## src/rtl/sc_microsequencer_if.sv

```systemverilog
// sc_microsequencer_if: control/handshake bundle between the microsequencer and the datapath/memory.
// Carries uCONTROL_step_InHigh only when SC_MICROSEQUENCER_SINGLE_STEP_EN is defined.
interface sc_microsequencer_if #(
  parameter int DATAWIDTH_BUS = 32,
  parameter int DATAWIDTH_DECODER_SELECTION = 4,
  parameter int DATAWIDTH_ALU_SELECTION = 4,
  parameter int DATA_BUS_CONTROL = 6
);
  logic uCONTROL_start_InHigh;
  logic [DATAWIDTH_BUS-1:0] uCONTROL_ir_InBUS;
  logic uCONTROL_zero_InLow;
  logic uCONTROL_memack_InHigh;
`ifdef SC_MICROSEQUENCER_SINGLE_STEP_EN
  logic uCONTROL_step_InHigh;
`endif
  logic uCONTROL_memreq_OutHigh;
  logic [DATAWIDTH_DECODER_SELECTION-1:0] uCONTROL_loadselection_OutBUS;
  logic [DATAWIDTH_DECODER_SELECTION-1:0] uCONTROL_clearselection_OutBUS;
  logic [DATAWIDTH_ALU_SELECTION-1:0] uCONTROL_aluselection_OutBUS;
  logic [DATA_BUS_CONTROL-1:0] uCONTROL_BUS_CONTROL_A;
  logic [DATA_BUS_CONTROL-1:0] uCONTROL_BUS_CONTROL_B;
  logic [DATA_BUS_CONTROL-1:0] uCONTROL_BUS_CONTROL_C;
  logic uCONTROL_BUS_SELECTOR_A;
  logic uCONTROL_BUS_SELECTOR_B;
  logic uCONTROL_BUS_SELECTOR_C;
  logic uCONTROL_busy_OutHigh;
  logic uCONTROL_halted_OutHigh;
  logic uCONTROL_illegal_OutHigh;
  logic [15:0] uCONTROL_retired_OutBUS;
  modport master (
`ifdef SC_MICROSEQUENCER_SINGLE_STEP_EN
    input uCONTROL_step_InHigh,
`endif
    input uCONTROL_start_InHigh, uCONTROL_ir_InBUS, uCONTROL_zero_InLow, uCONTROL_memack_InHigh,
    output uCONTROL_memreq_OutHigh, uCONTROL_loadselection_OutBUS, uCONTROL_clearselection_OutBUS,
    output uCONTROL_aluselection_OutBUS, uCONTROL_BUS_CONTROL_A, uCONTROL_BUS_CONTROL_B, uCONTROL_BUS_CONTROL_C,
    output uCONTROL_BUS_SELECTOR_A, uCONTROL_BUS_SELECTOR_B, uCONTROL_BUS_SELECTOR_C,
    output uCONTROL_busy_OutHigh, uCONTROL_halted_OutHigh, uCONTROL_illegal_OutHigh, uCONTROL_retired_OutBUS
  );
  modport slave (
`ifdef SC_MICROSEQUENCER_SINGLE_STEP_EN
    output uCONTROL_step_InHigh,
`endif
    output uCONTROL_start_InHigh, uCONTROL_ir_InBUS, uCONTROL_zero_InLow, uCONTROL_memack_InHigh,
    input uCONTROL_memreq_OutHigh, uCONTROL_loadselection_OutBUS, uCONTROL_clearselection_OutBUS,
    input uCONTROL_aluselection_OutBUS, uCONTROL_BUS_CONTROL_A, uCONTROL_BUS_CONTROL_B, uCONTROL_BUS_CONTROL_C,
    input uCONTROL_BUS_SELECTOR_A, uCONTROL_BUS_SELECTOR_B, uCONTROL_BUS_SELECTOR_C,
    input uCONTROL_busy_OutHigh, uCONTROL_halted_OutHigh, uCONTROL_illegal_OutHigh, uCONTROL_retired_OutBUS
  );
endinterface

```

## src/rtl/sc_microsequencer.sv

```systemverilog
// sc_microsequencer: fetch / PC-increment / decode / execute control unit for the register-file/ALU datapath.
// Optional single-step PAUSE after every retire: SC_MICROSEQUENCER_SINGLE_STEP_EN.
module sc_microsequencer #(
  parameter int DATAWIDTH_BUS = 32,
  parameter int DATAWIDTH_DECODER_SELECTION = 4,
  parameter int DATAWIDTH_ALU_SELECTION = 4,
  parameter int DATA_BUS_CONTROL = 6,
  parameter logic [DATAWIDTH_DECODER_SELECTION-1:0] SEL_NONE = 4'b1111,
  parameter logic [DATAWIDTH_DECODER_SELECTION-1:0] REG_PC = 4'd5,
  parameter logic [DATAWIDTH_DECODER_SELECTION-1:0] REG_IR = 4'd6,
  parameter logic [DATAWIDTH_ALU_SELECTION-1:0] ALU_SEL_PASSA = 4'b0000,
  parameter logic [DATAWIDTH_ALU_SELECTION-1:0] ALU_SEL_INCA = 4'b0001
)(
  input logic uCONTROL_CLOCK_50,
  input logic uCONTROL_RESET_InHigh,
  sc_microsequencer_if.master bus
);
  typedef enum logic [2:0] {
    IDLE, FETCH, PCINC, DECODE, EXEC, BRANCH, HALT
`ifdef SC_MICROSEQUENCER_SINGLE_STEP_EN
    , PAUSE
`endif
  } state_t;
`ifdef SC_MICROSEQUENCER_SINGLE_STEP_EN
  localparam state_t S_RETIRE = PAUSE;
`else
  localparam state_t S_RETIRE = FETCH;
`endif
  localparam logic [DATA_BUS_CONTROL-1:0] CTL_PC = DATA_BUS_CONTROL'(REG_PC);
  state_t r_state, w_next;
  logic [DATAWIDTH_DECODER_SELECTION-1:0] r_load, r_clear, w_load, w_clear;
  logic [DATAWIDTH_ALU_SELECTION-1:0] r_alu, w_alu;
  logic [DATA_BUS_CONTROL-1:0] r_ca, r_cc, w_ca, w_cc;
  logic r_sa, r_sb, r_sc, w_sa, w_sb, w_sc;
  logic r_memreq, r_busy, r_halted, r_illegal;
  logic [15:0] r_retired;
  logic [1:0] w_op;
  logic w_illegal_op, w_retire, w_unused_ir;
  assign w_op = bus.uCONTROL_ir_InBUS[31:30];
  assign w_illegal_op = r_state == DECODE && w_op == 2'b01;
  assign w_retire = w_next == EXEC || w_next == BRANCH || w_illegal_op;
  assign w_unused_ir = ^{bus.uCONTROL_ir_InBUS[29], bus.uCONTROL_ir_InBUS[24:23], bus.uCONTROL_ir_InBUS[18:0]};
  always_comb begin
    w_next = r_state;
    case (r_state)
      IDLE:   w_next = bus.uCONTROL_start_InHigh ? FETCH : IDLE;
      FETCH:  w_next = bus.uCONTROL_memack_InHigh ? PCINC : FETCH;
      PCINC:  w_next = DECODE;
      DECODE: w_next = w_op == 2'b10 ? EXEC : w_op == 2'b00 ? BRANCH : w_op == 2'b11 ? HALT : S_RETIRE;
      EXEC, BRANCH: w_next = S_RETIRE;
`ifdef SC_MICROSEQUENCER_SINGLE_STEP_EN
      PAUSE:  w_next = bus.uCONTROL_step_InHigh ? FETCH : PAUSE;
`endif
      default: w_next = r_state;
    endcase
  end
  // Outputs are decoded from the next state and registered, so they line up with the state they belong to.
  always_comb begin
    w_load = SEL_NONE;
    w_alu = ALU_SEL_PASSA;
    w_ca = '0;
    w_cc = '0;
    w_sa = 1'b0;
    w_sb = 1'b0;
    w_sc = 1'b0;
    w_clear = r_state == IDLE && w_next == FETCH ? REG_PC : SEL_NONE;
    case (w_next)
      PCINC: begin
        w_ca = CTL_PC;
        w_cc = CTL_PC;
        w_alu = ALU_SEL_INCA;
        w_load = REG_PC;
      end
      EXEC: begin
        w_sa = 1'b1;
        w_sb = 1'b1;
        w_sc = 1'b1;
        w_alu = bus.uCONTROL_ir_InBUS[22:19];
        w_load = bus.uCONTROL_ir_InBUS[28:25];
      end
      BRANCH: begin
        w_sa = !bus.uCONTROL_zero_InLow;
        w_cc = bus.uCONTROL_zero_InLow ? '0 : CTL_PC;
        w_load = bus.uCONTROL_zero_InLow ? SEL_NONE : REG_PC;
      end
      default: w_load = SEL_NONE;
    endcase
  end
  always_ff @(posedge uCONTROL_CLOCK_50 or posedge uCONTROL_RESET_InHigh) begin
    if (uCONTROL_RESET_InHigh) begin
      r_state <= IDLE;
      r_load <= SEL_NONE;
      r_clear <= SEL_NONE;
      r_alu <= ALU_SEL_PASSA;
      r_ca <= '0;
      r_cc <= '0;
      {r_sa, r_sb, r_sc} <= '0;
      {r_memreq, r_busy, r_halted, r_illegal} <= '0;
      r_retired <= '0;
    end else begin
      r_state <= w_next;
      r_load <= w_load;
      r_clear <= w_clear;
      r_alu <= w_alu;
      r_ca <= w_ca;
      r_cc <= w_cc;
      {r_sa, r_sb, r_sc} <= {w_sa, w_sb, w_sc};
      r_memreq <= w_next == FETCH;
      r_busy <= w_next != IDLE && w_next != HALT;
      r_halted <= w_next == HALT;
      r_illegal <= r_illegal || w_illegal_op;
      r_retired <= r_retired + {15'd0, w_retire};
    end
  end
  // The IR load must land in the very cycle memory acknowledges, so it bypasses the output register.
  assign bus.uCONTROL_loadselection_OutBUS = r_state == FETCH && bus.uCONTROL_memack_InHigh ? REG_IR : r_load;
  assign bus.uCONTROL_clearselection_OutBUS = r_clear;
  assign bus.uCONTROL_aluselection_OutBUS = r_alu;
  assign bus.uCONTROL_BUS_CONTROL_A = r_ca;
  assign bus.uCONTROL_BUS_CONTROL_B = '0;
  assign bus.uCONTROL_BUS_CONTROL_C = r_cc;
  assign bus.uCONTROL_BUS_SELECTOR_A = r_sa;
  assign bus.uCONTROL_BUS_SELECTOR_B = r_sb;
  assign bus.uCONTROL_BUS_SELECTOR_C = r_sc;
  assign bus.uCONTROL_memreq_OutHigh = r_memreq;
  assign bus.uCONTROL_busy_OutHigh = r_busy;
  assign bus.uCONTROL_halted_OutHigh = r_halted;
  assign bus.uCONTROL_illegal_OutHigh = r_illegal;
  assign bus.uCONTROL_retired_OutBUS = r_retired;
endmodule

```

## src/flat_wrapper.sv

```systemverilog
// flat-port wrapper written by rule: the top's interface ports become plain ports
module sc_microsequencer_flat 
#(
  parameter int DATAWIDTH_BUS = 32,
  parameter int DATAWIDTH_DECODER_SELECTION = 4,
  parameter int DATAWIDTH_ALU_SELECTION = 4,
  parameter int DATA_BUS_CONTROL = 6,
  parameter logic [DATAWIDTH_DECODER_SELECTION-1:0] SEL_NONE = 4'b1111,
  parameter logic [DATAWIDTH_DECODER_SELECTION-1:0] REG_PC = 4'd5,
  parameter logic [DATAWIDTH_DECODER_SELECTION-1:0] REG_IR = 4'd6,
  parameter logic [DATAWIDTH_ALU_SELECTION-1:0] ALU_SEL_PASSA = 4'b0000,
  parameter logic [DATAWIDTH_ALU_SELECTION-1:0] ALU_SEL_INCA = 4'b0001
)
  (uCONTROL_CLOCK_50, uCONTROL_RESET_InHigh, bus_uCONTROL_start_InHigh, bus_uCONTROL_ir_InBUS, bus_uCONTROL_zero_InLow, bus_uCONTROL_memack_InHigh, bus_uCONTROL_memreq_OutHigh, bus_uCONTROL_loadselection_OutBUS, bus_uCONTROL_clearselection_OutBUS, bus_uCONTROL_aluselection_OutBUS, bus_uCONTROL_BUS_CONTROL_A, bus_uCONTROL_BUS_CONTROL_B, bus_uCONTROL_BUS_CONTROL_C, bus_uCONTROL_BUS_SELECTOR_A, bus_uCONTROL_BUS_SELECTOR_B, bus_uCONTROL_BUS_SELECTOR_C, bus_uCONTROL_busy_OutHigh, bus_uCONTROL_halted_OutHigh, bus_uCONTROL_illegal_OutHigh, bus_uCONTROL_retired_OutBUS);
  sc_microsequencer_if #(.DATAWIDTH_BUS(DATAWIDTH_BUS), .DATAWIDTH_DECODER_SELECTION(DATAWIDTH_DECODER_SELECTION), .DATAWIDTH_ALU_SELECTION(DATAWIDTH_ALU_SELECTION), .DATA_BUS_CONTROL(DATA_BUS_CONTROL)) bus_i ();
  input logic uCONTROL_CLOCK_50;
  input logic uCONTROL_RESET_InHigh;
  input wire logic [$bits(bus_i.uCONTROL_start_InHigh)-1:0] bus_uCONTROL_start_InHigh;
  input wire logic [$bits(bus_i.uCONTROL_ir_InBUS)-1:0] bus_uCONTROL_ir_InBUS;
  input wire logic [$bits(bus_i.uCONTROL_zero_InLow)-1:0] bus_uCONTROL_zero_InLow;
  input wire logic [$bits(bus_i.uCONTROL_memack_InHigh)-1:0] bus_uCONTROL_memack_InHigh;
  output wire logic [$bits(bus_i.uCONTROL_memreq_OutHigh)-1:0] bus_uCONTROL_memreq_OutHigh;
  output wire logic [$bits(bus_i.uCONTROL_loadselection_OutBUS)-1:0] bus_uCONTROL_loadselection_OutBUS;
  output wire logic [$bits(bus_i.uCONTROL_clearselection_OutBUS)-1:0] bus_uCONTROL_clearselection_OutBUS;
  output wire logic [$bits(bus_i.uCONTROL_aluselection_OutBUS)-1:0] bus_uCONTROL_aluselection_OutBUS;
  output wire logic [$bits(bus_i.uCONTROL_BUS_CONTROL_A)-1:0] bus_uCONTROL_BUS_CONTROL_A;
  output wire logic [$bits(bus_i.uCONTROL_BUS_CONTROL_B)-1:0] bus_uCONTROL_BUS_CONTROL_B;
  output wire logic [$bits(bus_i.uCONTROL_BUS_CONTROL_C)-1:0] bus_uCONTROL_BUS_CONTROL_C;
  output wire logic [$bits(bus_i.uCONTROL_BUS_SELECTOR_A)-1:0] bus_uCONTROL_BUS_SELECTOR_A;
  output wire logic [$bits(bus_i.uCONTROL_BUS_SELECTOR_B)-1:0] bus_uCONTROL_BUS_SELECTOR_B;
  output wire logic [$bits(bus_i.uCONTROL_BUS_SELECTOR_C)-1:0] bus_uCONTROL_BUS_SELECTOR_C;
  output wire logic [$bits(bus_i.uCONTROL_busy_OutHigh)-1:0] bus_uCONTROL_busy_OutHigh;
  output wire logic [$bits(bus_i.uCONTROL_halted_OutHigh)-1:0] bus_uCONTROL_halted_OutHigh;
  output wire logic [$bits(bus_i.uCONTROL_illegal_OutHigh)-1:0] bus_uCONTROL_illegal_OutHigh;
  output wire logic [$bits(bus_i.uCONTROL_retired_OutBUS)-1:0] bus_uCONTROL_retired_OutBUS;
  assign bus_i.uCONTROL_start_InHigh = bus_uCONTROL_start_InHigh;
  assign bus_i.uCONTROL_ir_InBUS = bus_uCONTROL_ir_InBUS;
  assign bus_i.uCONTROL_zero_InLow = bus_uCONTROL_zero_InLow;
  assign bus_i.uCONTROL_memack_InHigh = bus_uCONTROL_memack_InHigh;
  assign bus_uCONTROL_memreq_OutHigh = bus_i.uCONTROL_memreq_OutHigh;
  assign bus_uCONTROL_loadselection_OutBUS = bus_i.uCONTROL_loadselection_OutBUS;
  assign bus_uCONTROL_clearselection_OutBUS = bus_i.uCONTROL_clearselection_OutBUS;
  assign bus_uCONTROL_aluselection_OutBUS = bus_i.uCONTROL_aluselection_OutBUS;
  assign bus_uCONTROL_BUS_CONTROL_A = bus_i.uCONTROL_BUS_CONTROL_A;
  assign bus_uCONTROL_BUS_CONTROL_B = bus_i.uCONTROL_BUS_CONTROL_B;
  assign bus_uCONTROL_BUS_CONTROL_C = bus_i.uCONTROL_BUS_CONTROL_C;
  assign bus_uCONTROL_BUS_SELECTOR_A = bus_i.uCONTROL_BUS_SELECTOR_A;
  assign bus_uCONTROL_BUS_SELECTOR_B = bus_i.uCONTROL_BUS_SELECTOR_B;
  assign bus_uCONTROL_BUS_SELECTOR_C = bus_i.uCONTROL_BUS_SELECTOR_C;
  assign bus_uCONTROL_busy_OutHigh = bus_i.uCONTROL_busy_OutHigh;
  assign bus_uCONTROL_halted_OutHigh = bus_i.uCONTROL_halted_OutHigh;
  assign bus_uCONTROL_illegal_OutHigh = bus_i.uCONTROL_illegal_OutHigh;
  assign bus_uCONTROL_retired_OutBUS = bus_i.uCONTROL_retired_OutBUS;
  sc_microsequencer #(.DATAWIDTH_BUS(DATAWIDTH_BUS), .DATAWIDTH_DECODER_SELECTION(DATAWIDTH_DECODER_SELECTION), .DATAWIDTH_ALU_SELECTION(DATAWIDTH_ALU_SELECTION), .DATA_BUS_CONTROL(DATA_BUS_CONTROL), .SEL_NONE(SEL_NONE), .REG_PC(REG_PC), .REG_IR(REG_IR), .ALU_SEL_PASSA(ALU_SEL_PASSA), .ALU_SEL_INCA(ALU_SEL_INCA)) u_core (.uCONTROL_CLOCK_50(uCONTROL_CLOCK_50), .uCONTROL_RESET_InHigh(uCONTROL_RESET_InHigh), .bus(bus_i));
endmodule
```

## config.mk

```make
export PLATFORM = ihp-sg13g2
export DESIGN_NAME = sc_microsequencer_flat
export DESIGN_NICKNAME = d
export VERILOG_FILES = /design/src/rtl/sc_microsequencer_if.sv /design/src/rtl/sc_microsequencer.sv /design/src/flat_wrapper.sv
export SDC_FILE = /design/constraint.sdc
export NUM_CORES = 1
export LEC_CHECK = 0
export BUFFER_PORTS_ARGS = -buffer_cell sg13g2_buf_4
export CAP_MARGIN = 20
export CORE_MARGIN = 24
export CORE_UTILIZATION = 42
export DETAILED_ROUTE_END_ITERATION = 7
export PLACE_DENSITY = 0.77
export SLEW_MARGIN = 40
export SYNTH_ARGS = -nofsm -noshare
export SYNTH_HDL_FRONTEND = slang
export SYNTH_SLANG_ARGS = --single-unit
```

## constraint.sdc

```tcl
create_clock -name uCONTROL_CLOCK_50 -period 1.2 [get_ports uCONTROL_CLOCK_50]
set_clock_uncertainty 0.05 [all_clocks]
set_input_delay 0.06 -clock uCONTROL_CLOCK_50 [delete_from_list [all_inputs] [get_ports uCONTROL_CLOCK_50]]
set_output_delay 0.06 -clock uCONTROL_CLOCK_50 [all_outputs]
set_load 0.05 [all_outputs]
```

## ihp-sg13g2_excerpts/config.mk

```make
# Excerpt of ihp-sg13g2/config.mk
# The design's config.mk overrides what is set with ?=.
export DONT_USE_CELLS += \
sg13g2_lgcp_1 \
sg13g2_sighold \
sg13g2_slgcp_1 \
sg13g2_dfrbp_2
export IO_PLACER_V ?= Metal2
export IO_PLACER_H ?= Metal3
export MIN_ROUTING_LAYER    ?= Metal2
export MAX_ROUTING_LAYER    ?= Metal5
```

## ihp-sg13g2_excerpts/tech.lef

```lef
# Excerpt of ihp-sg13g2/lef/sg13g2_tech.lef
LAYER Metal2
  TYPE ROUTING ;
  DIRECTION VERTICAL ;
  PITCH 0.48 ;
  WIDTH 0.20 ;
END Metal2
LAYER Metal3
  TYPE ROUTING ;
  DIRECTION HORIZONTAL ;
  PITCH 0.42 ;
  WIDTH 0.20 ;
END Metal3
LAYER Metal4
  TYPE ROUTING ;
  DIRECTION VERTICAL ;
  PITCH 0.48 ;
  WIDTH 0.20 ;
END Metal4
LAYER Metal5
  TYPE ROUTING ;
  DIRECTION HORIZONTAL ;
  PITCH 0.42 ;
  WIDTH 0.20 ;
END Metal5
# Excerpt of ihp-sg13g2/lef/sg13g2_stdcell.lef
SITE CoreSite
  CLASS CORE ;
  SIZE 0.48 BY 3.78 ;
END CoreSite
```

## ihp-sg13g2_excerpts/setRC.tcl

```tcl
# Excerpt of ihp-sg13g2/setRC.tcl
# Resistance in kohm and capacitance in pF, per um of wire. Final timing uses extracted values instead.
set_layer_rc -layer Metal2 -resistance 2.53519E-03 -capacitance 1.69121E-04
set_layer_rc -layer Metal3 -resistance 1.54329E-03 -capacitance 1.82832E-04
set_layer_rc -layer Metal4 -resistance 6.31424E-04 -capacitance 1.66454E-04
set_layer_rc -layer Metal5 -resistance 6.84051E-04 -capacitance 8.57431E-05
set_wire_rc -signal -resistance 2.07259E-03 -capacitance 1.73072E-04
set_wire_rc -clock -resistance 2.48603E-03 -capacitance 1.44812E-04
```

## ihp-sg13g2_excerpts/cells.lib

```liberty
/* Excerpt of the cell library that the flow read, with its values unchanged. Cells: for some kinds
   of gate, the type with the most total area after synthesis of run 1. Some cells of the worst
   setup path after synthesis of run 1 are included. Delay tables are given for some arcs of that
   path, cut to the rows and columns near its slews and loads. Of an arc's conditions, only those
   that set its delay on the path are kept. Further tables are examples, with their first few index
   points only. Everything else is left out. */
/* ihp-sg13g2/lib/sg13g2_stdcell_typ_1p20V_25C.lib */
library (sg13g2_stdcell_typ_1p20V_25C) {
  delay_model : table_lookup;
  capacitive_load_unit (1,pf);
  leakage_power_unit : "1pW";
  time_unit : "1ns";
  voltage_unit : "1V";
  nom_temperature : 25;
  nom_voltage : 1.2;
  operating_conditions (sg13g2_stdcell_typ_1p20V_25C) {
    process : 1;
    temperature : 25;
    voltage : 1.2;
  }
  lu_table_template (TIMING_DELAY_7x7ds1) {
    variable_1 : input_net_transition;
    variable_2 : total_output_net_capacitance;
  }
  power_lut_template (passive_POWER_7x1ds1) {
    variable_1 : input_transition_time;
  }
  cell (sg13g2_and3_1) {
    area : 12.7008;
    pin (X) {
      direction : "output";
      function : "(A*B*C)";
      timing () {
        related_pin : "A";
        timing_sense : positive_unate;
        timing_type : combinational;
        cell_rise (TIMING_DELAY_7x7ds1) {
          index_1 ("0.174, 0.3294");
          index_2 ("0.001, 0.0234");
          values ( \
            "0.144849, 0.222502", \
            "0.178454, 0.258423" \
          );
        }
      }
    }
    pin (A) {
      direction : "input";
      capacitance : 0.00253572;
    }
    pin (B) {
      direction : "input";
      capacitance : 0.00251441;
    }
    pin (C) {
      direction : "input";
      capacitance : 0.00252248;
    }
  }
  cell (sg13g2_and4_1) {
    area : 14.5152;
    pin (X) {
      direction : "output";
      function : "(A*B*C*D)";
      timing () {
        related_pin : "D";
        timing_sense : positive_unate;
        timing_type : combinational;
        cell_rise (TIMING_DELAY_7x7ds1) {
          index_1 ("0.0186, 0.0966");
          index_2 ("0.001, 0.0234, 0.039");
          values ( \
            "0.139669, 0.222515, 0.268042", \
            "0.167619, 0.250848, 0.296248" \
          );
        }
      }
    }
    pin (A) {
      direction : "input";
      capacitance : 0.00236977;
    }
    pin (B) {
      direction : "input";
      capacitance : 0.00249579;
    }
    pin (C) {
      direction : "input";
      capacitance : 0.00249119;
    }
    pin (D) {
      direction : "input";
      capacitance : 0.00249915;
    }
  }
  cell (sg13g2_buf_1) {
    area : 7.2576;
    cell_leakage_power : 110.317;
    pin (X) {
      direction : "output";
      function : "A";
    }
    pin (A) {
      direction : "input";
      capacitance : 0.00226339;
    }
  }
  cell (sg13g2_buf_2) {
    area : 9.072;
    pin (X) {
      direction : "output";
      function : "A";
      timing () {
        related_pin : "A";
        timing_sense : positive_unate;
        timing_type : combinational;
        cell_rise (TIMING_DELAY_7x7ds1) {
          index_1 ("0.0186, 0.0966, 0.174");
          index_2 ("0.001, 0.0468, 0.078");
          values ( \
            "0.0560683, 0.126202, 0.169967", \
            "0.0935084, 0.164723, 0.20844", \
            "0.117733, 0.190429, 0.234213" \
          );
        }
      }
    }
    pin (A) {
      direction : "input";
      capacitance : 0.00261926;
    }
  }
  cell (sg13g2_dfrbpq_1) {
    area : 48.9888;
    cell_leakage_power : 510.516;
    pin (Q) {
      direction : "output";
      function : "IQ";
      timing () {
        related_pin : "CLK";
        timing_sense : non_unate;
        timing_type : rising_edge;
        cell_rise (TIMING_DELAY_7x7ds1) {
          index_1 ("0.0186, 0.0966, 0.174");
          index_2 ("0.0234, 0.039, 0.0648");
          values ( \
            "0.221556, 0.264872, 0.336742", \
            "0.259702, 0.303134, 0.374646", \
            "0.28525, 0.328671, 0.400172" \
          );
        }
      }
    }
    pin (CLK) {
      direction : "input";
      capacitance : 0.00276968;
      internal_power () {
        rise_power (passive_POWER_7x1ds1) {
          index_1 ("0.0186, 0.0966, 0.174");
          values ( \
            "0.0110468, 0.0106605, 0.0106869" \
          );
        }
      }
    }
    pin (D) {
      direction : "input";
      capacitance : 0.00141962;
    }
    pin (RESET_B) {
      direction : "input";
      capacitance : 0.00508666;
    }
    ff (IQ,IQN) {
      clear : "RESET_B'";
      clocked_on : "CLK";
      next_state : "D";
    }
  }
  cell (sg13g2_nand4_1) {
    area : 10.8864;
    pin (Y) {
      direction : "output";
      function : "!(A*B*C*D)";
      timing () {
        related_pin : "D";
        timing_sense : negative_unate;
        timing_type : combinational;
        cell_fall (TIMING_DELAY_7x7ds1) {
          index_1 ("0.0186, 0.0966");
          index_2 ("0.001, 0.0234");
          values ( \
            "0.0829563, 0.26089", \
            "0.108794, 0.289985" \
          );
        }
      }
    }
    pin (A) {
      direction : "input";
      capacitance : 0.00287103;
    }
    pin (B) {
      direction : "input";
      capacitance : 0.00301034;
    }
    pin (C) {
      direction : "input";
      capacitance : 0.00302907;
    }
    pin (D) {
      direction : "input";
      capacitance : 0.00299934;
    }
  }
  cell (sg13g2_xnor2_1) {
    area : 14.5152;
    cell_leakage_power : 194.767;
    pin (Y) {
      direction : "output";
      function : "!(A^B)";
      timing () {
        related_pin : "B";
        timing_sense : positive_unate;
        timing_type : combinational;
        when : "A";
        cell_fall (TIMING_DELAY_7x7ds1) {
          index_1 ("0.0966, 0.174");
          index_2 ("0.001, 0.0234");
          values ( \
            "0.103958, 0.197621", \
            "0.124748, 0.219568" \
          );
        }
      }
    }
    pin (A) {
      direction : "input";
      capacitance : 0.00562179;
    }
    pin (B) {
      direction : "input";
      capacitance : 0.00508831;
    }
  }
}
```

# Cells and area after synthesis of run 1, for the excerpt's cell types
# lib_cell n area_um2
set synth_cell_usage {}
lappend synth_cell_usage {dfrbpq_1 36 1763.6}
lappend synth_cell_usage {xnor2_1 13 188.7}
lappend synth_cell_usage {buf_1 22 159.7}
lappend synth_cell_usage {nand4_1 5 54.4}
lappend synth_cell_usage {and3_1 3 38.1}
lappend synth_cell_usage {and4_1 1 14.5}
lappend synth_cell_usage {buf_2 1 9.1}
lappend synth_cell_usage {{other types (20)} 71 669.4}
lappend synth_cell_usage {{all cells} 152 2897.5}

# Worst setup path after synthesis of run 1, arc by arc
# No wires, ideal clock.
dict set report synth_launch {
  kind {register -> register}
  launch_clock_arrival_ns 0.0000
}
# lib_cell pins edge_in_out in_slew_ns load_pF arc_delay_ns t_out_ns
set synth_arcs {}
lappend synth_arcs {dfrbpq_1 CLK->Q rise->rise 0.0000 0.0642 0.3260 0.3260}
lappend synth_arcs {and3_1 A->X rise->rise 0.2666 0.0119 0.2032 0.5292}
lappend synth_arcs {and4_1 D->X rise->rise 0.0713 0.0027 0.1647 0.6939}
lappend synth_arcs {buf_2 A->X rise->rise 0.0437 0.0187 0.0954 0.7893}
lappend synth_arcs {nand4_1 D->Y rise->fall 0.0502 0.0051 0.1260 0.9153}
lappend synth_arcs {xnor2_1 B->Y fall->fall 0.1298 0.0014 0.1147 1.0300}
dict set report synth_path_end {
  arrival_ns 1.0300
  t_required_ns 1.0204
  path_slack_ns -0.0096
}

==> results of run 1 <==
cell usage after synthesis, types with 4 or more instances:
| cell | count |
|---|---|
| dfrbpq_1 | 36 |
| inv_1 | 9 |
| nand4_1 | 5 |
| xnor2_1 | 13 |
| nand3_1 | 4 |
| and2_1 | 6 |
| o21ai_1 | 5 |
| buf_1 | 22 |
| nor2_1 | 8 |
| a21o_1 | 6 |
| nand2_1 | 11 |
power groups by stage:
stage	sequential, mW	combinational, mW	clock, mW
after floorplan	2.43	0.628	0
after global placement	2.15	1.33	0
after detailed placement	2.16	1.34	0
after CTS	2.15	1.37	0.572
after global routing	2.16	1.47	0.634
final	2.14	1.38	0.555
through the flow:
stage                 util  hold WS (ns)
detailed placement  0.5508        0.1385
finish              0.6050       0.01963
global placement    0.5508        0.1394
CTS                 0.5979      0.008408
global route        0.6050      0.003696
floorplan                -       0.06585
worst max-delay path by stage:
stage                                                                 endpoint  slack [ns]  cells past startpoint
after floorplan               u_core.bus.uCONTROL_retired_OutBUS[12]$_DFF_PP0_       0.006                      5
after global placement    u_core.bus.uCONTROL_aluselection_OutBUS[0]$_DFF_PP0_        0.07                      4
after detailed placement  u_core.bus.uCONTROL_aluselection_OutBUS[0]$_DFF_PP0_        0.06                      4
after CTS                                 bus_uCONTROL_loadselection_OutBUS[1]        0.05                      5
after global routing                      bus_uCONTROL_loadselection_OutBUS[1]       0.002                      5
final                                     bus_uCONTROL_loadselection_OutBUS[1]        0.09                      5
layout by cell type, fill, tap and decap left out, types with 6 or more instances in the layout:
cell type	Yosys	final
tielo	1	14
dfrbpq_1	36	33
xnor2_1	13	13
buf_1	22	10
a21o_1	6	6
and2_1	6	6
nor2_1	8	8
buf_4	0	61
inv_1	9	13
nand2_1	11	11
dlygate4sd3_1	0	9
cell type report:
type | instances | share of cell area
inverters | 9 | 0.01228
tie cells | 16 | 0.02912
multi-input cells | 80 | 0.2152
clock buffers | 9 | 0.03276
clock inverters | 4 | 0.005460
repair buffers | 77 | 0.2616
flip-flops and latches | 36 | 0.4436
cell families after synthesis:
logic type | share of synthesized area
other | 0.005010
buffers and inverters | 0.09142
AOI/OAI and AO/OA | 0.05257
xor gates and xnor gates | 0.08015
DFF | 0.6087
and+or+nand+nor | 0.1622
sequential cells by signal (all words and copies together) (netlist names):
| signal | count |
|---|---|
| u_core.bus.uCONTROL_busy_OutHigh | 1 |
| u_core.bus.uCONTROL_illegal_OutHigh | 1 |
| u_core.bus.uCONTROL_memreq_OutHigh | 1 |
| u_core.bus.uCONTROL_BUS_CONTROL_C | 1 |
| u_core.bus.uCONTROL_BUS_SELECTOR_B | 1 |
| u_core.bus.uCONTROL_halted_OutHigh | 1 |
| u_core.bus.uCONTROL_clearselection_OutBUS | 1 |
| u_core.bus.uCONTROL_retired_OutBUS | 16 |
| u_core.r_state | 3 |
| u_core.bus.uCONTROL_aluselection_OutBUS | 4 |
| u_core.bus.uCONTROL_BUS_CONTROL_A | 1 |
| u_core.r_load | 4 |
| u_core.bus.uCONTROL_BUS_SELECTOR_A | 1 |
per-layer routing:
layer / vias to the layer above / wire length [µm]
Metal4: 0 / 7
Metal5: - / 0
Metal2: 470 / 3047
Metal3: 2 / 2520
Metal1: 645 / -
critical path, stage by stage (launching register included):
cell and delay [ns]:
dfrbpq_2 0.21, nor2b_2 0.13, nand3b_1 0.15, buf_2 0.12, nand2_1 0.04, buf_4 0.12
what timing repair did:
item / 4_1_cts / 5_1_grt
setup buffers: 3 / 2
endpoints found under the hold margin: 8 / 1
gates cloned: 0 / 0
pin swaps: 1 / 1
gates resized for setup: 2 / 5
hold buffers: 8 / 1
endpoints found under the setup margin: 4 / 8
==> impl_summary.log, run 1 <==
INFO  metric static_power_due_to_leakage = 189.5 nW
INFO  metric grt_pass1_vias = 1194
INFO  metric cts_buffer_depth = 2
INFO  metric antenna_found_initial = 0
INFO  metric setup_violations = 0
INFO  metric die_h = approximately 130 µm
INFO  metric place_area = 0.003631 mm²
INFO  metric cell_type_with_the_highest_aggregate_area_in_the_netlist = dfrbpq_1
INFO  metric io-pin-count = 90
INFO  metric area.growth.synth_to_final = 37.63%
INFO  metric setup_slack = 0.09205 ns
INFO  metric slew_headroom = 0.8839
INFO  metric synth_seq_cells = 36
INFO  metric timing.reg2reg.worst_path_depth = 5
INFO  metric path_max_fanout = 6
INFO  metric clk_latency = 0.22 ns
INFO  metric synthesis.area = between 0.002 and 0.003 mm²
INFO  metric overall_power = 4.076 mW
INFO  metric dieArea = 0.01718 mm²
INFO  metric finish.net_count = 266
INFO  metric grt_util_metal2 = 0.1128
INFO  metric r2r_start = u_core.r_state[2]$_DFF_PP0_
INFO  metric std_cell_rows = 21
INFO  metric clock-root-buffer = buf_4
INFO  metric comb_power_share = 0.339
INFO  metric drc = 0
INFO  metric largest_net_degree_at_the_start_of_global_routing = 9
INFO  metric die_x = 131.1 µm
INFO  metric globalRouteTotalUtil = 0.04608
INFO  metric drv_cap = 0
INFO  metric cell_internal_pwr = 2.831 mW
INFO  metric dp_slack = approximately 0.057 ns
INFO  metric routed_wire_length_per_instance = 24.13 µm
INFO  metric multi_input_comb_area = 858.2 µm²
INFO  metric setup_repair_after_global_routing_missed_its_margin = false
INFO  metric power_density_cells = 1022 mW/mm²
INFO  metric holdPathStages = 4
INFO  metric numCtsBuffers = 9
INFO  metric power_frac_seq = 0.525
INFO  metric placed_cells = 204
INFO  metric worstPathRequired = around 1.1 ns
INFO  metric global_route.usage.metal3 = 0.07569
INFO  metric tritoncts = built
INFO  metric tritoncts_num_sinks = 36
INFO  metric drtIter0Drc = 53
INFO  metric post-route-cell-area = 0.003988 mm²
INFO  metric synth_top_flop_cell = dfrbpq_1
INFO  metric hold_end = u_core.bus.uCONTROL_BUS_SELECTOR_A$_DFF_PP0_
INFO  metric vias = 1117
INFO  metric grt.overflow.total = 0
INFO  metric vias_per_cell = 4.835
INFO  metric grt-busiest-layer = Metal2
INFO  metric synth.distinct_cells = 27
INFO  metric antenna_violating_nets_post_route = 0
INFO  metric netlist.area_leader.share = 0.6087
INFO  metric start_util = 0.4396
INFO  metric drtPass1Iterations = 4
INFO  metric post_synth_main_area_contributors = dfrbpq_1, xnor2_1, buf_1
INFO  metric drive_above_1_share = 0.3117
INFO  metric synth-warning-count = 1
INFO  metric drv_fanout = 0
INFO  metric placement.io_buffers = 51
INFO  metric crit_path_start_kind = flip-flop
INFO  metric outcome = finished, final reports clean
INFO  metric regArea = 0.001769 mm²
INFO  metric net-switching-power = 1.245 mW
INFO  metric fill_cells = 359
INFO  metric setup_tns = 0 ns
INFO  metric layout_cells_excl_fill = 231
INFO  metric clock_tree.htree_level_count = 3
INFO  metric worst_ep_arrival = 1.00 ns
INFO  metric worst-slew-pin-transition = 0.2911 ns
INFO  metric tap-cell-count = 0
INFO  metric placeable_core_area = 0.006592 mm²
INFO  metric setup.worst_path.start = u_core.r_state[0]$_DFF_PP0_
INFO  metric hpwl = about 4500 µm
INFO  metric power.switching_fraction = 0.3054
INFO  metric grt_util_metal4 = 0
INFO  metric holdCritPathClass = input pin to flip-flop
INFO  metric clkSlewWorstSetupHoldPaths = about 0.040 ns
INFO  metric antennaDiodeCount = 0
INFO  metric timing.critical_path.to_type = output port
INFO  metric min-delay-start = bus_uCONTROL_ir_InBUS[30]
INFO  metric fin_crit = 1.108 ns
INFO  metric global_route_wire_length_before_repair = roughly 8400 µm
INFO  metric vdd_ir_drop_max = 18.27 mV
INFO  metric layout_worst_path_cycle_share = 0.9233
INFO  metric synth_sequential_area_ratio = 0.6087
INFO  metric regToRegEndpoint = u_core.bus.uCONTROL_retired_OutBUS[12]$_DFF_PP0_
INFO  metric synthesis.area_per_instance = 19.06 µm²
INFO  metric gp_routability_congestion = 0.5284
INFO  metric post_detailed_routing_wire_length = 5575 µm
INFO  metric final_hold_fails = 0
INFO  metric worst-setup-path-type = flip-flop to output port
INFO  metric max_clock_freq = approximately 900 MHz
INFO  metric final_max_slew_viols = 0
INFO  metric timing.reg2reg.setup_slack = 0.10 ns
INFO  metric power_frac_clock = 0.136
INFO  metric syn-instance-count = 152
(Power assumes the default switching activity.)
==> run 2, diff against run 1 <==
- CELL_PAD_IN_SITES_DETAIL_PLACEMENT: not set -> 1
- CELL_PAD_IN_SITES_GLOBAL_PLACEMENT: not set -> 2
- CORE_UTILIZATION: 42 -> 26
- PLACE_DENSITY: 0.77 -> not set
- PLACE_DENSITY_LB_ADDON: not set -> 0.1
==> run 2 against run 1 <==
Net effect:
- total power increased by 4.5%
- sequential share of layout area fell by 0.81 points
- critical path depth is the same
- combinational power rose by 10%
- maximum frequency fell by 2.8%
- first-iteration DRC count decreased by 21%
- clock-buffer cell count rose by 3
- largest power group unchanged
- critical endpoint is now bus_uCONTROL_loadselection_OutBUS[2]
- non-clock buffer count grew 4
- sequential power hardly changed
- highest routed layer unchanged
==> impl_summary.log, run 2 (synthesized netlist as in run 1, its figures left out) <==
INFO  metric post_detailed_routing_wire_length = 6751 µm (+21%)
INFO  metric antenna_found_initial = 0 (unchanged)
INFO  metric setup_repair_after_global_routing_missed_its_margin = true
INFO  metric net-switching-power = 1.329 mW (+6.8%)
INFO  metric area.growth.synth_to_final = 40.20%
INFO  metric layout_worst_path_cycle_share = 0.9501 (+0.02684)
INFO  metric critical-path-max-stage-delay = 0.20 ns (about the same)
INFO  metric grt_pass1_vias = 1377 (+15%)
INFO  metric vdd_ir_drop_max = 14.20 mV (-22%)
INFO  metric power_frac_clock = 0.143 (+0.007)
INFO  metric grt_util_metal4 = 0 (unchanged)
INFO  metric global_route_wire_length_before_repair = 10040 µm (+19%)
INFO  metric layout_common_cells = buf_4, dfrbpq_1, buf_1
INFO  metric die_h = 153.6 µm (+17%)
INFO  metric clkSlewWorstSetupHoldPaths = 0.04 ns (about the same)
INFO  metric dieArea = 0.02358 mm² (+37%)
INFO  metric holdCritPathClass = input pin to flip-flop
INFO  metric max_clock_freq = 877.1 MHz (-2.8%)
INFO  metric slew_headroom = 0.9161 (+0.03216)
INFO  metric largest_register_ffs = 16 (unchanged)
INFO  metric antennaDiodeCount = 0 (unchanged)
INFO  metric numCtsBuffers = 9 (unchanged)
INFO  metric timing.hold.ws = 0.01501 ns (-0.004615 ns)
INFO  metric start_util = 0.2701 (-0.1695)
INFO  metric drtIter0Drc = 42 (-21%)
INFO  metric final_hold_fails = 0 (unchanged)
INFO  metric final_max_slew_viols = 0 (unchanged)
INFO  metric io-pin-count = 90 (unchanged)
INFO  metric finish.net_count = 270 (+1.5%)
INFO  metric post-route-cell-area = 0.004062 mm² (+1.9%)
INFO  metric placeable_core_area = 0.01073 mm² (+63%)
INFO  metric crit_path_start_kind = flip-flop
INFO  metric tritoncts = built
INFO  metric drive_above_1_share = 0.3109 (-0.0007639)
INFO  metric static_power_due_to_leakage = 426.1 nW (+120%)
INFO  metric worstPathRequired = 1.09 ns (about the same)
INFO  metric drc = 0 (unchanged)
INFO  metric power.switching_fraction = 0.3122 (+0.006810)
INFO  metric clk_latency = 0.23 ns (about the same)
INFO  metric cts_buffer_depth = 2 (unchanged)
INFO  metric power_density_cells = 1048 mW/mm² (+2.5%)
INFO  metric gp_routability_congestion = 0.5500 (+4.1%)
INFO  metric outcome = finished, final reports clean
INFO  metric cell_internal_pwr = 2.928 mW (+3.4%)
INFO  metric critical-path-top-delay-family = simple AND/OR/NAND/NOR gates
INFO  metric crit_slowest_cell = dfrbpq_2
INFO  metric timing.critical_path.to_type = output port
INFO  metric crit_path_cell_trace = nor2b_2 -> nand3b_1 -> buf_2 -> nand2_1 -> buf_4
INFO  metric routed_wire_length_per_instance = 28.37 µm (+18%)
INFO  metric drtPass1Iterations = 4 (unchanged)
INFO  metric final_standard_cell_utilization_of_the_core = 0.3787 (-0.2264)
INFO  metric placement.io_buffers = 51 (unchanged)
INFO  metric cp_num_buf_inv = 2 (unchanged)
INFO  metric die_x = 153.6 µm (+17%)
INFO  metric global_route.usage.metal3 = 0.06152 (-0.01417)
INFO  metric fin_crit = 1.140 ns (+0.03220 ns)
INFO  metric grt-busiest-layer = Metal2
INFO  metric grt_util_metal2 = 0.1047 (-0.008065)
INFO  metric comb_power_share = 0.357 (+0.018)
INFO  metric worst-slew-pin-transition = 0.2105 ns (-0.08064 ns)
INFO  metric setup_slack = 0.05985 ns (-0.03220 ns)
INFO  metric antenna_violating_nets_post_route = 0 (unchanged)
INFO  metric dp_slack = 0.05952 ns (+0.002614 ns)
INFO  metric vias_per_cell = 5.013 (+3.7%)
INFO  metric worst-setup-path-type = flip-flop to output port
INFO  metric path_max_fanout = 4 (-2)
INFO  metric vias = 1193 (+6.8%)
INFO  metric std_cell_rows = 27 (+29%)
INFO  metric tap-cell-count = 0 (unchanged)
INFO  metric drv_fanout = 0 (unchanged)
INFO  metric power_frac_seq = 0.500 (-0.025)
INFO  metric clock-root-buffer = buf_4
INFO  metric overall_power = 4.257 mW (+4.5%)
INFO  metric globalRouteTotalUtil = 0.04033 (-0.005750)
INFO  metric place_area = 0.003649 mm² (+0.50%)
INFO  metric clock_tree.htree_level_count = 3 (unchanged)
INFO  metric hpwl = 5277 µm (+18%)
INFO  metric setup_violations = 0 (unchanged)
INFO  metric worst_ep_arrival = 1.03 ns (+0.03 ns)
INFO  metric grt.overflow.total = 0 (unchanged)
INFO  metric tritoncts_num_sinks = 36 (unchanged)
INFO  metric drv_cap = 0 (unchanged)
INFO  metric final_common_cell = buf_4
INFO  metric largest_net_degree_at_the_start_of_global_routing = 9 (unchanged)
[run 2: stage by stage]
step / TNS [ns] / cells
2_1_floorplan: 0 / 166
3_3_place_gp: 0 / 206
3_5_place_dp: 0 / 206
4_1_cts: 0 / 232
5_1_grt: -0.1322 / 238
6_report: 0 / 238
[run 2: what timing repair did]
| item | 4_1_cts | 5_1_grt |
|---|---|---|
| setup buffers | 1 | 6 |
| setup endpoints to repair | 4 | 13 |
| hold buffers | 9 | 0 |
| hold endpoints to repair | 9 | 0 |
| resized for setup | 1 | 7 |
| pin swaps | 1 | 2 |
[run 2: tightest hold or removal path, cell delays in order]
cell and delay [ns]:
buf_4 0.06, o21ai_1 0.06, a21o_1 0.08
[run 2: metal layers]
layer / vias up / wire, µm
Metal5: - / 0
Metal1: 653 / -
Metal2: 534 / 3935
Metal3: 6 / 2785
Metal4: 0 / 30
[run 2: power groups by stage]
stage / Sequential [mW] / Combinational, mW / Clock, mW
final: 2.13 / 1.52 / 0.608
after global routing: 2.15 / 1.63 / 0.700
after CTS: 2.13 / 1.43 / 0.637
after detailed placement: 2.14 / 1.40 / 0
after global placement: 2.13 / 1.39 / 0
after floorplan: 2.43 / 0.628 / 0
[run 2: final timing paths]
path	end	cells after the start	from	slack, ns
setup / recovery	bus_uCONTROL_loadselection_OutBUS[2]	5	u_core.r_state[0]$_DFF_PP0_	0.06
hold / removal	u_core.r_load[3]$_DFF_PP1_	3	bus_uCONTROL_ir_InBUS[28]	0.02
setup reg to reg	u_core.bus.uCONTROL_retired_OutBUS[12]$_DFF_PP0_	5	u_core.r_state[2]$_DFF_PP0_	0.09
hold reg to reg	u_core.bus.uCONTROL_retired_OutBUS[15]$_DFF_PP0_	1	u_core.bus.uCONTROL_retired_OutBUS[15]$_DFF_PP0_	0.24
max in group asynchronous	u_core.bus.uCONTROL_clearselection_OutBUS[1]$_DFF_PP1_	4	uCONTROL_RESET_InHigh	0.65
min in group asynchronous	u_core.bus.uCONTROL_BUS_SELECTOR_B$_DFF_PP0_	2	uCONTROL_RESET_InHigh	0.16
[run 2: cell type report]
cell class	instances	area [µm²]
Fill cell	750	6666
Multi-Input combinational cell	80	861.8
Timing Repair Buffer	81	1090
Tie cell	16	116.1
Clock buffer	12	152.4
Clock inverter	4	21.77
Sequential cell	36	1769
Inverter	9	50.80
==> run 3, diff against run 2 <==
- CORE_MARGIN: 24 -> not set
==> run 3 against run 2 <==
Net effect:
- cell count rose by 1.3%
- total power rose by 2.6%
- via count fell by 1.3%
- cell area rose by 2.5%
- flip-flop and latch count did not move
- die area fell by 16%
- clock power barely moved
- maximum frequency rose by 3.5%
- routed wire length fell by 8.1%
- first-iteration DRC count rose by 79%
- critical endpoint is now bus_uCONTROL_loadselection_OutBUS[0]
- core utilization rose by 0.93 points
- clock-buffer cell count fell by 1
==> impl_summary.log, run 3 (synthesized netlist as in run 1, its figures left out) <==
INFO  metric holdPathStages = 4 (+1)
INFO  metric clk_latency = 0.23 ns (about the same)
INFO  metric antenna_found_initial = 0 (unchanged)
INFO  metric timing.critical_path.to_type = output port
INFO  metric hpwl = 4760 µm (-9.8%)
INFO  metric std_cell_rows = 27 (unchanged)
INFO  metric finish.net_count = 274 (+1.5%)
INFO  metric grt_util_metal2 = 0.1229 (+0.01818)
INFO  metric path_max_fanout = 4 (unchanged)
INFO  metric drv_cap = 0 (unchanged)
INFO  metric timing.reg2reg.worst_path_depth = 6 (+1)
INFO  metric min-delay-start = bus_uCONTROL_ir_InBUS[30]
INFO  metric grt_pass1_vias = 1369 (-0.58%)
INFO  metric outcome = finished, final reports clean
INFO  metric max_clock_freq = 908.1 MHz (+3.5%)
INFO  metric setup_tns = 0 ns (unchanged)
INFO  metric grt-busiest-layer = Metal2
INFO  metric vdd_ir_drop_max = 5.274 mV (-63%)
INFO  metric critical-path-top-cell-by-count = buf_8
INFO  metric numCtsBuffers = 9 (unchanged)
INFO  metric dieArea = 0.01976 mm² (-16%)
INFO  metric die_h = 140.6 µm (-8.5%)
INFO  metric worstPathRequired = 1.09 ns (about the same)
INFO  metric post-route-cell-area = 0.004162 mm² (+2.5%)
INFO  metric fin_crit = 1.101 ns (-0.03892 ns)
INFO  metric area.growth.synth_to_final = 43.64%
INFO  metric worst-slew-pin-transition = 0.2274 ns (+0.01690 ns)
INFO  metric power_density_cells = 1050 mW/mm² (+0.16%)
INFO  metric critical-path-max-stage-delay = 0.19 ns (about the same)
INFO  metric regToRegEndpoint = u_core.bus.uCONTROL_retired_OutBUS[9]$_DFF_PP0_
INFO  metric largest_register_ffs = 16 (unchanged)
INFO  metric gp_routability_congestion = 0.5162 (-6.1%)
INFO  metric critical-path-top-delay-family = buffers and inverters
INFO  metric timing.reg2reg.setup_slack = 0.11 ns (+0.02 ns)
INFO  metric antenna_violating_nets_post_route = 0 (unchanged)
INFO  metric worst-setup-path-type = flip-flop to output port
INFO  metric holdCritPathClass = input pin to flip-flop
INFO  metric drive_above_1_share = 0.3320 (+0.02103)
INFO  metric placed_cells = 207 (+0.49%)
INFO  metric globalRouteTotalUtil = 0.04558 (+0.005253)
INFO  metric placeable_core_area = 0.01073 mm² (unchanged)
INFO  metric crit_slowest_cell = dfrbpq_2
INFO  metric tritoncts = built
INFO  metric start_util = 0.2701 (unchanged)
INFO  metric layout_cells_excl_fill = 241 (+1.3%)
INFO  metric clkSlewWorstSetupHoldPaths = 0.04 ns (about the same)
INFO  metric cp_num_buf_inv = 4 (+2)
INFO  metric final_common_cell = buf_4
INFO  metric crit_path_start_kind = flip-flop
INFO  metric fill_cells = 758 (+1.1%)
INFO  metric grt_util_metal4 = 0.0007077 (+0.0007077)
INFO  metric drtIter0Drc = 75 (+79%)
INFO  metric layout_common_cells = buf_4, dfrbpq_1, buf_1
INFO  metric r2r_start = u_core.r_state[2]$_DFF_PP0_
INFO  metric worst_ep_arrival = 0.99 ns (-0.04 ns)
INFO  metric vias = 1178 (-1.3%)
INFO  metric drc = 0 (unchanged)
INFO  metric post_detailed_routing_wire_length = 6204 µm (-8.1%)
INFO  metric drv_fanout = 0 (unchanged)
INFO  metric largest_net_degree_at_the_start_of_global_routing = 9 (unchanged)
INFO  metric tritoncts_num_sinks = 36 (unchanged)
INFO  metric static_power_due_to_leakage = 417.6 nW (-2.0%)
INFO  metric clock_tree.htree_level_count = 3 (unchanged)
INFO  metric setup_violations = 0 (unchanged)
INFO  metric antennaDiodeCount = 0 (unchanged)
INFO  metric io-pin-count = 90 (unchanged)
INFO  metric global_route.usage.metal3 = 0.06573 (+0.004212)
INFO  metric routed_wire_length_per_instance = 25.74 µm (-9.2%)
INFO  metric final_max_slew_viols = 0 (unchanged)
INFO  metric die_x = 140.6 µm (-8.5%)
INFO  metric crit_path_cell_trace = buf_8 -> nor2b_2 -> nand3b_1 -> buf_2 -> inv_4 -> nor2_2 -> buf_8
INFO  metric placement.io_buffers = 51 (unchanged)
INFO  metric cts_buffer_depth = 2 (unchanged)
INFO  metric clock-root-buffer = buf_4
INFO  metric slew_headroom = 0.9093 (-0.006740)
INFO  metric layout_worst_path_cycle_share = 0.9177 (-0.03244)
INFO  metric global_route_wire_length_before_repair = 9612 µm (-4.3%)
INFO  metric setup_repair_after_global_routing_missed_its_margin = true
INFO  metric tap-cell-count = 0 (unchanged)
INFO  metric grt.overflow.total = 0 (unchanged)
INFO  metric drtPass1Iterations = 4 (unchanged)
INFO  metric final_hold_fails = 0 (unchanged)
INFO  metric place_area = 0.003636 mm² (-0.35%)
INFO  metric vias_per_cell = 4.888 (-2.5%)
INFO  metric hold_end = u_core.bus.uCONTROL_BUS_SELECTOR_A$_DFF_PP0_
-- run 3: cell types whose count changed in the layout (fill, tap and decap cells not counted), sizes merged --
cell	delta
buf	+2
dlygate4sd3	+1
-- run 3: layout make-up --
| class | instances | area [µm²] | share of cell area |
|---|---|---|---|
| multi-input cells | 80 | 878.2 | 0.2110 |
| flip-flops and latches | 36 | 1771 | 0.4255 |
| clock buffers | 11 | 145.2 | 0.03487 |
| clock inverters | 4 | 21.77 | 0.005231 |
| tie cells | 16 | 116.1 | 0.02790 |
| inverters | 9 | 54.43 | 0.01308 |
| repair buffers | 85 | 1176 | 0.2825 |
-- run 3: tightest hold or removal path, cell delays in order --
cell and delay (ns):
buf_4 0.07, inv_1 0.04, nand2b_1 0.05, a21oi_1 0.03
-- run 3: power by group --
group	total, mW	internal, mW	switching [mW]
clock network	0.608	0.303	0.304
registers	2.13	2.01	0.120
logic	1.63	0.707	0.924
total	4.37	3.02	1.35
-- run 3: repair_timing --
item	in CTS	in global routing
setup endpoints to repair	4	17
hold endpoints to repair	9	1
setup buffers	3	6
hold buffers	9	1
gates cloned	0	0
pin swaps	1	2
gates resized for setup	4	19
-- run 3: worst max-delay path by stage --
| stage | slack, ns | to | depth (start not counted) | startpoint |
|---|---|---|---|---|
| 6_report | 0.1 | bus_uCONTROL_loadselection_OutBUS[0] | 7 | u_core.r_state[2]$_DFF_PP0_ |
| 3_5_place_dp | 0.06 | u_core.bus.uCONTROL_memreq_OutHigh$_DFF_PP0_ | 5 | u_core.r_state[2]$_DFF_PP0_ |
| 4_1_cts | 0.007 | bus_uCONTROL_loadselection_OutBUS[0] | 6 | u_core.r_state[1]$_DFF_PP0_ |
| 5_1_grt | -0.02 | u_core.bus.uCONTROL_retired_OutBUS[14]$_DFF_PP0_ | 6 | u_core.r_state[2]$_DFF_PP0_ |
| 2_1_floorplan | 0.006 | u_core.bus.uCONTROL_retired_OutBUS[12]$_DFF_PP0_ | 5 | u_core.bus.uCONTROL_retired_OutBUS[6]$_DFF_PP0_ |
| 3_3_place_gp | 0.06 | u_core.bus.uCONTROL_memreq_OutHigh$_DFF_PP0_ | 5 | u_core.r_state[2]$_DFF_PP0_ |
-- run 3: metrics by stage --
step	setup WS (ns)	power, mW	hold slack, ns	utilization
2_1_floorplan	0.006184	3.054	0.06585	-
3_3_place_gp	0.05586	3.516	0.1398	0.3389
3_5_place_dp	0.06453	3.522	0.1418	0.3389
4_1_cts	0.006583	4.193	0.00001510	0.3710
5_1_grt	-0.01767	4.587	0.005496	0.3880
6_report	0.09877	4.369	0.009368	0.3880
-- run 3: layer usage --
| metal | up-vias | routed length, µm |
|---|---|---|
| Metal2 | 513 | 3644 |
| Metal1 | 659 | - |
| Metal5 | - | 0 |
| Metal4 | 0 | 33 |
| Metal3 | 6 | 2526 |
